### config.mk
export PLATFORM = asap7
export DESIGN_NAME = frame_buffer_reader
export DESIGN_NICKNAME = d
export VERILOG_FILES = /design/src/rtl/frame_buffer_reader.sv
export SDC_FILE = /design/constraint.sdc
export NUM_CORES = 1
export LEC_CHECK = 0
export BUFFER_PORTS_ARGS = -buffer_cell BUFx4_ASAP7_75t_R
export CAP_MARGIN = 15
export CORE_ASPECT_RATIO = 1.5
export CORE_MARGIN = 1
export CORE_UTILIZATION = 59
export CORNER = TC
export CTS_CLUSTER_SIZE = 25
export DETAILED_ROUTE_END_ITERATION = 10
export GPL_TIMING_DRIVEN = 0
export PLACE_DENSITY = 0.81
export SYNTH_ARGS = -nofsm -noshare
export SYNTH_HDL_FRONTEND = slang
export SYNTH_SLANG_ARGS = --single-unit
### constraint.sdc
# times in ps, capacitances in fF
create_clock -name clk -period 370 [get_ports clk]
set_clock_uncertainty 20 [all_clocks]
set_input_delay 74 -clock clk [delete_from_list [all_inputs] [get_ports clk]]
set_output_delay 74 -clock clk [all_outputs]
set_load 1 [all_outputs]
### src/rtl/frame_buffer_reader.sv
// frame_buffer_reader: sweeps one H_RES x V_RES frame out of a BRAM read
// port in raster order. Pixels are presented on a valid/ready stream with
// start-of-frame and end-of-line flags. A 2-entry FIFO hides the one-cycle
// BRAM read latency, so the block sustains one pixel per cycle under
// backpressure.
module frame_buffer_reader #(
    parameter int DATA_W    = 16,
    parameter int ADDR_W    = 10,
    parameter int H_RES     = 32,
    parameter int V_RES     = 32,
    parameter int BASE_ADDR = 0
) (
    input  logic              clk,
    input  logic              rst_n,
    input  logic              start,
    output logic              busy,
    output logic              done,
    output logic              ram_en,
    output logic [ADDR_W-1:0] ram_addr,
    input  logic [DATA_W-1:0] ram_dout,
    output logic [DATA_W-1:0] pix_data,
    output logic              pix_valid,
    input  logic              pix_ready,
    output logic              pix_sof,
    output logic              pix_eol
);

    localparam int CW = ADDR_W + 1;
    localparam int TOTAL = H_RES * V_RES;
    localparam logic [CW-1:0] LAST_IDX = CW'(TOTAL - 1);
    localparam logic [CW-1:0] X_LAST   = CW'(H_RES - 1);

    typedef enum logic [1:0] {
        IDLE  = 2'd0,
        READ  = 2'd1,
        DRAIN = 2'd2
    } state_t;

    state_t state, state_nxt;

    // Issue-side raster position and count of reads issued so far
    logic [CW-1:0] x_p0, y_p0, issued_p0;

    // Read in flight: flags travel one cycle alongside the BRAM read
    logic vld_p1, sof_p1, eol_p1;

    // Output FIFO storage
    logic [DATA_W-1:0] fifo_data [2];
    logic              fifo_sof  [2];
    logic              fifo_eol  [2];
    logic              rd_ptr, wr_ptr;
    logic [1:0]        fifo_cnt;

    logic       pop, push, issue, final_pop;
    logic [2:0] occ;

    // Occupancy after this edge, excluding any read issued now. The
    // handshake frees a slot in the same cycle, which keeps full rate.
    assign pop       = (fifo_cnt != 2'd0) && pix_ready;
    assign push      = vld_p1;
    assign occ       = {1'b0, fifo_cnt} + {2'b00, vld_p1} - {2'b00, pop};
    assign issue     = (state == READ) && (occ < 3'd2);
    assign ram_en    = issue;
    // In DRAIN no more reads issue, so a lone head with nothing in flight
    // is the last pixel of the frame.
    assign final_pop = (state == DRAIN) && pop && (fifo_cnt == 2'd1) && !vld_p1;

    assign busy      = (state != IDLE);
    assign pix_valid = (fifo_cnt != 2'd0);
    assign pix_data  = fifo_data[rd_ptr];
    assign pix_sof   = fifo_sof[rd_ptr];
    assign pix_eol   = fifo_eol[rd_ptr];

    // FSM state register
    always_ff @(posedge clk or negedge rst_n) begin
        if (!rst_n) state <= IDLE;
        else        state <= state_nxt;
    end

    // FSM next-state logic
    always_comb begin
        state_nxt = state;
        case (state)
            IDLE:    if (start) state_nxt = READ;
            READ:    if (issue && (issued_p0 == LAST_IDX)) state_nxt = DRAIN;
            DRAIN:   if (final_pop) state_nxt = IDLE;
            default: state_nxt = IDLE;
        endcase
    end

    // Read address and raster counters; loaded at frame start, stepped per issued read
    always_ff @(posedge clk or negedge rst_n) begin
        if (!rst_n) begin
            ram_addr  <= '0;
            x_p0      <= '0;
            y_p0      <= '0;
            issued_p0 <= '0;
        end else if ((state == IDLE) && start) begin
            ram_addr  <= ADDR_W'(BASE_ADDR);
            x_p0      <= '0;
            y_p0      <= '0;
            issued_p0 <= '0;
        end else if (issue) begin
            ram_addr  <= ram_addr + 1'b1;
            issued_p0 <= issued_p0 + 1'b1;
            if (x_p0 == X_LAST) begin
                x_p0 <= '0;
                y_p0 <= y_p0 + 1'b1;
            end else begin
                x_p0 <= x_p0 + 1'b1;
            end
        end
    end

    // ---- stage p0 -> p1: flags delayed to line up with ram_dout ----
    always_ff @(posedge clk or negedge rst_n) begin
        if (!rst_n) begin
            vld_p1 <= 1'b0;
            sof_p1 <= 1'b0;
            eol_p1 <= 1'b0;
        end else begin
            vld_p1 <= issue;
            sof_p1 <= issue && (x_p0 == '0) && (y_p0 == '0);
            eol_p1 <= issue && (x_p0 == X_LAST);
        end
    end

    // ---- stage p1 -> FIFO: capture BRAM word with its flags ----
    always_ff @(posedge clk or negedge rst_n) begin
        if (!rst_n) begin
            fifo_data[0] <= '0;
            fifo_data[1] <= '0;
            fifo_sof[0]  <= 1'b0;
            fifo_sof[1]  <= 1'b0;
            fifo_eol[0]  <= 1'b0;
            fifo_eol[1]  <= 1'b0;
            wr_ptr       <= 1'b0;
            rd_ptr       <= 1'b0;
            fifo_cnt     <= 2'd0;
        end else begin
            if (push) begin
                fifo_data[wr_ptr] <= ram_dout;
                fifo_sof[wr_ptr]  <= sof_p1;
                fifo_eol[wr_ptr]  <= eol_p1;
                wr_ptr            <= ~wr_ptr;
            end
            if (pop) rd_ptr <= ~rd_ptr;
            case ({push, pop})
                2'b10:   fifo_cnt <= fifo_cnt + 2'd1;
                2'b01:   fifo_cnt <= fifo_cnt - 2'd1;
                default: fifo_cnt <= fifo_cnt;
            endcase
        end
    end

    // One-cycle completion pulse after the final handshake
    always_ff @(posedge clk or negedge rst_n) begin
        if (!rst_n) done <= 1'b0;
        else        done <= final_pop;
    end

endmodule
After elaboration in Yosys (flattened, before gate mapping)
Cells that the tools add are included.
- add/subtract/negate cells: 8
- $lt $le $gt $ge: 4
- equal/unequal tests: 10
- muxes and demuxes: 31
- bitwise logic cells: 4
- reduce and logical (&&, ||, !) cells: 22
- operator list (cell ; number):
    11-bit two-way mux ; 8
    16-bit two-way mux ; 4
    11-bit by 1-bit adder with 11-bit output, second input constant ; 3
    32-bit bitwise mux ; 1
    11-bit zero test ; 2
    10-bit two-way mux ; 2
    16-bit demux with 1-bit select ; 1
    11-bit by 10-bit == test with 1-bit output, second input constant ; 1
    11-bit by 5-bit == test with 1-bit output, second input constant ; 1
    1-bit logical AND ; 11
    10-bit by 1-bit adder with 10-bit output, second input constant ; 1
    2-bit nonzero test ; 5
    1-bit two-way mux ; 7
    2-bit by 1-bit == test with 1-bit output, second input constant ; 3
    2-bit two-way mux ; 3
    2-bit case mux with 3 select lines ; 1
    2-bit bitwise mux ; 2
    2-bit == test, second input constant ; 2
    2-bit >= comparator, second input constant ; 2
    2-bit inequality test, second input constant ; 2
    1-bit inverter with 2-bit output ; 2
    2-bit case mux with 2 select lines ; 1
    2-bit by 1-bit adder with 3-bit output ; 1
    3-bit by 2-bit < comparator with 1-bit output, second input constant ; 1
    other kinds (11) ; 12
- register bits after elaboration: 89
- input port bits: 20
- output and inout port bits: 32
- logic and storage cells: 97

Longest topological paths before layout
Gate-level depths: netlist of run 1.
- depth in word-level cells: 8
- depth in mapped cells: 7
- mapped depth without buffers: 6

Worst setup path after synthesis of run 1
No wires, ideal clock.
- kind: input to register
- start: input pix_ready
- end: register ram_addr[8]
- arrival: 286.0 ps
- required time: 331.2 ps
- path slack: 45.3 ps
- stages: 7
- buffers on the path: 2
- path through: BUFx2 > AO21x1 > AOI21x1 > BUFx2 > OR4x1 > XNOR2x2 > AND2x2
- longest elaborated chain between the ends: 5
- ends and longest elaborated chain (what ; RTL line ; RTL):
    start: declaration ; 23 ; input logic pix_ready,
    1-bit logical AND ; 59 ; assign pop = (fifo_cnt != 2'd0) && pix_ready;
    3-bit by 1-bit subtractor with 3-bit output ; 61 ; assign occ = {1'b0, fifo_cnt} + {2'b00, vld_p1} - {2'b00, pop};
    3-bit by 2-bit < comparator with 1-bit output ; 62 ; assign issue = (state == READ) && (occ < 3'd2);
    1-bit logical AND ; 62 ;
    2-bit nonzero test (no source line) ; - ;
    end signal: assignment ; 99 ; ram_addr <= ADDR_W'(BASE_ADDR);
    end signal: assignment ; 104 ; ram_addr <= ram_addr + 1'b1;
    end: declaration ; 19 ; output logic [ADDR_W-1:0] ram_addr,
No other way between the ends.
A chain may end at the register's enable or synchronous reset.

Final worst setup path of run 1
- start: register vld_p1 (netlist: push)
- end: output ram_en
- longest elaborated chain between the ends: 4
- ends and longest elaborated chain (what ; RTL line ; RTL):
    start: declaration ; 45 ; logic vld_p1, sof_p1, eol_p1;
    start signal: assignment ; 122 ; vld_p1 <= issue;
    2-bit by 1-bit adder with 3-bit output ; 61 ;
    3-bit by 1-bit subtractor with 3-bit output ; 61 ;
    3-bit by 2-bit < comparator with 1-bit output ; 62 ;
    1-bit logical AND ; 62 ;
    end: declaration ; 18 ; output logic ram_en,
No other way between the ends.

==> flow_summary_export.csv, run 1 <==
group,metric,value,unit
final_layout,final_cell_mix,"DFFASRHQNx1 (89), TIEHIx1 (89), BUFx4 (58)",
drt,initialDrtViolationCount,123,
drt,num_vias,4660,
global_routing,overflow,0,
power_and_ir_drop,power.total,0.00142,W
final_layout,final_nets,624,
timing,final-setup-viol-count,0,
global_routing,track_usage,0.0980,
timing,max_freq,2810,MHz
placement,hpwlAfterDp,876,um
floorplan,start_util,0.603,
floorplan,dieHeight,14.9,um
timing,timing.final.ws_setup,14.3,ps
worst_setup_path,crit_type,"register to output port",
clock_network,numCtsBuffers,9,
final_layout,fill_cells,586,
worst_setup_path,timing.rr.start,"fifo_cnt[1]$_DFFE_PN0P_",
worst_setup_path,cp-startpoint,"push$_DFF_PN0_",
worst_setup_path,r2r_setup_slack,17,ps
clock_network,clock-sinks,89,
synthesis,syn_area_per_cell,0.149,um2
clock_network,root_buffer,"BUFx4",
global_routing,grt_max_degree,90,
placement,routabilityCongestion,0.549,
final_layout,stdcell_count,703,
floorplan,die-area,158,um2
clock_network,cts_tree,"done",
synthesis,synthCells,442,
final_layout,antenna_cells,0,
timing,tightest_slew,236,ps
worst_setup_path,cp.arrival,262,ps
drt,drc,0,
drt,via_per_inst,6.63,
timing,period_share,0.961,
hold_path,hp-class,"primary input to register",
timing,slew_headroom,0.264,
worst_setup_path,critPathRequiredTime,276,ps
power_and_ir_drop,p_per_area,17600,nW/um2
power_and_ir_drop,p_leak,53.3,nW
worst_setup_path,crit_path_max_fanout,6,
drt,firstDrtPassIters,3,
clock_network,cts.path.max_buffers,2,
final_layout,utilization,0.740,
placement,dp.cells,674,
drt,ant_nets,0,
worst_setup_path,cp-end-kind,"output port",
final_layout,drive_gt1_frac,0.294,
worst_setup_path,critical_path.endpoint,"ram_en",
final_layout,area_delta_synth_final,22.8,%
placement,port_buffers,50,
clock_network,htreeDepth,3,
placement,post-place-ws,1.41,ps
drt,avgRoutedWirePerCell,1.75,um
global_routing,grt_pass1_wl,2.03,mm
clock_network,worstSkewPairLatency,65,ps
status,outcome,"completed",
worst_setup_path,cp-start-kind,"register",
floorplan,ioPinCount,52,
timing,rsz0062_at_grt,"false",
clock_network,ctsHoldBuffers,0,
synthesis,yosysWarnings,1,
drt,wl,1.23,mm
timing,fin_setup_tns,0,ps
synthesis,synth.distinct_cells,24,
worst_setup_path,r2r-end,"ram_addr[8]$_DFFE_PN0P_",
global_routing,grt_pass1_vias,4377,
synthesis,synth_seq_area_share,0.514,
flow_run,maxCapViolCount,0,
clock_network,clk_pin_slew,27,ps
worst_setup_path,reg2regPathDepth,9,
synthesis,netlist_area,65.7,um2
power_and_ir_drop,vdd_ir_drop_max,4440,uV
floorplan,rows,47,
synthesis,synth-seq-cells,89,
floorplan,core_area,109,um2
timing,slew_viol_final,0,
timing,finalHoldViolCount,0,
timing,fin_crit,356,ps
floorplan,die_width,10.6,um
worst min-delay path by stage:
stage,slack (ps),start,endpoint,depth (start not counted)
detailed placement,39,fifo_eol[1]$_DFFE_PN0P_,fifo_eol[1]$_DFFE_PN0P_,1
global placement,39,fifo_eol[1]$_DFFE_PN0P_,fifo_eol[1]$_DFFE_PN0P_,1
finish,14,ram_dout[10],fifo_data[26]$_DFFE_PN0P_,2
floorplan,33,rst_n,done$_DFF_PN0_,0
global route,10,ram_dout[11],fifo_data[27]$_DFFE_PN0P_,2
CTS,13,ram_dout[10],fifo_data[26]$_DFFE_PN0P_,2
routing by layer:
metal	up-vias	track usage	part of all wire	wire (um)
M1	1721	-	-	-
M2	2614	0.206	0.33	401
M3	284	0.217	0.56	695
M4	41	0.0212	0.080	98
M5	0	0.0319	0.030	37
M6	0	0	0	0
M7	-	0	0	0
power by group:
group | switching (W) | total [W] | leakage, nW | internal, W
sequential | 0.0000958 | 0.000507 | 14.8 | 0.000411
clock | 0.0000951 | 0.000175 | 2.23 | 0.0000798
combinational | 0.000324 | 0.000739 | 36.3 | 0.000415
total | 0.000515 | 0.00142 | 53.3 | 0.000906
kinds of logic after synthesis:
group,after synthesis,share of synthesized area
buffers and inverters,65,0.0557
XOR/XNOR,16,0.0391
AO/OA/AOI/OAI,95,0.147
other,1,0.000666
AND/OR/NAND/NOR,176,0.244
flip-flops,89,0.514
timing repair:
item | CTS | global route
endpoints found under the setup margin | 10 | 12
setup buffers | 3 | 10
resized for setup | 7 | 5
cell usage after synthesis, drive strengths merged:
library cell	instances	area (um2)
OA211	6	0.700
AND4	5	0.510
OR5	8	0.933
XNOR2	9	1.44
BUF	25	1.90
DFFASRHQN	89	33.7
AOI21	6	0.700
OR2	8	0.700
NAND2	34	2.97
OA21	25	2.55
OAI21	21	2.45
AND3	27	2.36
AND2	17	1.49
OR4	17	1.74
OR3	21	1.84
INV	40	1.76
AND5	2	0.233
XOR2	7	1.12
NOR2	37	3.24
AO21	37	3.25
TIEHI	1	0.0437
sequential cells by signal, summed over array words and instances (netlist names):
name and cells:
done 1, fifo_sof 2, x_p0 11, fifo_data 32, y_p0 11, wr_ptr 1
sof_p1 1, push 1, issued_p0 11, eol_p1 1, fifo_eol 2, fifo_cnt 2
rd_ptr 1, ram_addr 10, state 2
critical path: stages, from the launching register on:
cell,delay (ps)
DFFASRHQNx1,63
BUFx6f,24
OA21x2,25
AOI21x1,20
OR2x2,31
INVx4,11
BUFx4f,19
layout make-up:
class / instances / area (um2) / area share
Buffer: 25 / 2.11 / 0.0262
Tie cell: 89 / 3.89 / 0.0483
Sequential cell: 89 / 33.7 / 0.418
Multi-Input combinational cell: 287 / 28.3 / 0.351
Inverter: 40 / 1.79 / 0.0222
Tap cell: 94 / 2.74 / 0.0340
Clock inverter: 3 / 0.262 / 0.00325
Clock buffer: 13 / 1.55 / 0.0192
Timing Repair Buffer: 63 / 6.25 / 0.0776
stage by stage:
stage,hold slack [ps],cell area [um2]
after floorplan,32.8,69.5
after global placement,39.0,77.4
after detailed placement,39.1,77.4
after CTS,13.1,79.6
after global routing,10.1,80.6
final,13.9,80.6
Power figures use the tool's default switching activity.
==> run 2, diff against run 1 <==
--- a/config.mk
+++ b/config.mk
@@ -15,6 +15,8 @@
 export DETAILED_ROUTE_END_ITERATION = 10
 export GPL_TIMING_DRIVEN = 0
 export PLACE_DENSITY = 0.81
+export SKIP_CTS_REPAIR_TIMING = 1
 export SYNTH_ARGS = -nofsm -noshare
 export SYNTH_HDL_FRONTEND = slang
 export SYNTH_SLANG_ARGS = --single-unit
+export TNS_END_PERCENT = 100
==> constraint.sdc (replaced) <==
# times in ps, capacitances in fF
create_clock -name clk -period 370 [get_ports clk]
set_clock_uncertainty 20 [all_clocks]
set_input_delay 18.5 -clock clk [delete_from_list [all_inputs] [get_ports clk]]
set_output_delay 18.5 -clock clk [all_outputs]
set_load 1 [all_outputs]
==> run 2 against run 1 <==
The flow now finishes with violations (hold timing); critical path type unchanged; sequential share of layout area shrank 2.0 points; maximum frequency barely moved; clock-buffer cell count stayed put; first-iteration DRC count down 15%; largest power group unchanged.
==> flow_summary_export.csv, run 2 (synthesis gave the netlist of run 1 again) <==
group,metric,value,unit
clock_network,cts.path.max_buffers,2,
drt,num_vias,4918,
timing,tightest_slew,163,ps
worst_setup_path,cp.arrival,317,ps
final_layout,regMostFlops,"fifo_data",
timing,rsz0062_at_grt,"false",
final_layout,area_delta_synth_final,29.1,%
drt,ant_nets,0,
clock_network,clock-sinks,89,
floorplan,die_width,10.6,um
clock_network,cts_tree,"done",
final_layout,largest_reg_flops,32,
drt,drc,0,
final_layout,layout.cells.most_common,"BUFx2",
worst_setup_path,cp-start-kind,"register",
timing,fin_crit,356,ps
hold_path,hp-class,"primary input to asynchronous set/reset pin",
final_layout,antenna_cells,0,
status,violations,"hold timing",
timing,hold_slack,-2.68,ps
placement,hpwlAfterDp,876,um
drt,avgRoutedWirePerCell,1.70,um
drt,via_per_inst,6.42,
worst_setup_path,crit_type,"register to output port",
timing,slew_viol_final,0,
floorplan,rows,47,
clock_network,worstSkewPairLatency,65,ps
status,outcome,"finished, violations left",
power_and_ir_drop,p_per_area,17000,nW/um2
worst_setup_path,critical_path.endpoint,"ram_en",
floorplan,dieHeight,14.9,um
drt,wl,1.30,mm
floorplan,core_area,109,um2
final_layout,final_cell_mix,"BUFx2 (97), DFFASRHQNx1 (89), TIEHIx1 (89)",
flow_run,maxCapViolCount,0,
worst_setup_path,critPathRequiredTime,332,ps
timing,period_share,0.962,
global_routing,overflow,0,
global_routing,grt_pass1_vias,4359,
final_layout,final_cell_area,84.8,um2
worst_setup_path,cp-end-kind,"output port",
drt,initialDrtViolationCount,104,
worst_setup_path,r2r_setup_slack,19,ps
timing,final-setup-viol-count,0,
placement,place_area,77.4,um2
power_and_ir_drop,vdd_ir_drop_max,4550,uV
placement,port_buffers,50,
worst_setup_path,r2r-end,"ram_addr[8]$_DFFE_PN0P_",
clock_network,numCtsBuffers,9,
worst_setup_path,timing.rr.start,"fifo_cnt[1]$_DFFE_PN0P_",
final_layout,drive_gt1_frac,0.359,
timing,slew_headroom,0.490,
worst_setup_path,crit_path_max_fanout,9,
clock_network,clk_pin_slew,26,ps
global_routing,track_usage,0.0970,
drt,firstDrtPassIters,4,
final_layout,fill_cells,532,
timing,fin_setup_tns,0,ps
timing,finalHoldViolCount,2,
floorplan,die-area,158,um2
worst_setup_path,cp-startpoint,"fifo_cnt[1]$_DFFE_PN0P_",
global_routing,grt_pass1_wl,2.01,mm
placement,routabilityCongestion,0.549,
floorplan,start_util,0.603,
power_and_ir_drop,p_leak,56.6,nW
timing,max_freq,2810,MHz
clock_network,htreeDepth,3,
final_layout,final_nets,687,
clock_network,root_buffer,"BUFx4",
floorplan,ioPinCount,52,
worst_setup_path,reg2regPathDepth,8,
global_routing,grt_max_degree,90,
[run 2: changes by cell type in the layout (fill, tap and decap cells not counted)]
cell     before  now
BUFx2        20   97
BUFx6f        3    1
INVx4         2    1
BUFx3        15    4
BUFx4        58   59
NAND2x2       1    0
BUFx4f        2    0
INVx2         0    1
NAND2x1      33   34
[run 2: report_power, final]
part	internal (W)	switching [W]	leakage [nW]
logic	0.000428	0.000333	39.6
registers	0.000411	0.0000955	14.8
clock network	0.0000798	0.0000953	2.23
total	0.000919	0.000524	56.6
[run 2: critical path: stages, from the launching register on]
cell         delay (ps)
DFFASRHQNx1          58
BUFx2                34
AO21x1               28
AOI21x1              34
OR2x2                38
INVx2                22
BUFx4                34
[run 2: per-layer routing]
metal / up-vias / routed length (um) / track usage
M1: 1847 / - / -
M2: 2712 / 416 / 0.205
M3: 316 / 737 / 0.213
M4: 43 / 112 / 0.0220
M5: 0 / 35 / 0.0321
M6: 0 / 0 / 0
M7: - / 0 / 0
[run 2: how the worst min path moves through the flow]
stage,to,startpoint,slack [ps],cells after the start
2_1_floorplan,done$_DFF_PN0_,rst_n,-23,0
3_3_place_gp,fifo_data[10]$_DFFE_PN0P_,ram_dout[10],32,2
3_5_place_dp,fifo_data[26]$_DFFE_PN0P_,ram_dout[10],32,2
4_1_cts,fifo_data[26]$_DFFE_PN0P_,ram_dout[10],-42,2
5_1_grt,fifo_data[23]$_DFFE_PN0P_,rst_n,-3,4
6_report,fifo_data[23]$_DFFE_PN0P_,rst_n,-3,4
[run 2: cell type report]
cell class / count / area [um2] / share of cell area
sequential: 89 / 33.7 / 0.398
multi-input combinational: 287 / 28.2 / 0.333
timing repair buffer: 126 / 10.7 / 0.126
tap: 94 / 2.74 / 0.0323
tie: 89 / 3.89 / 0.0459
buffer: 25 / 1.90 / 0.0224
clock buffer: 13 / 1.55 / 0.0182
inverter: 40 / 1.76 / 0.0208
clock inverter: 3 / 0.262 / 0.00310
[run 2: per-stage QoR]
step	util	total power [W]	std cells	hold WS [ps]	setup WS [ps]
after global placement	0.710	0.00120	674	31.8	36.7
after CTS	0.727	0.00138	690	-42.4	2.97
after global routing	0.778	0.00149	766	-3.19	1.31
after floorplan	-	0.00103	530	-22.7	46.0
after detailed placement	0.710	0.00121	674	31.8	33.6
final	0.778	0.00144	766	-2.68	14.1
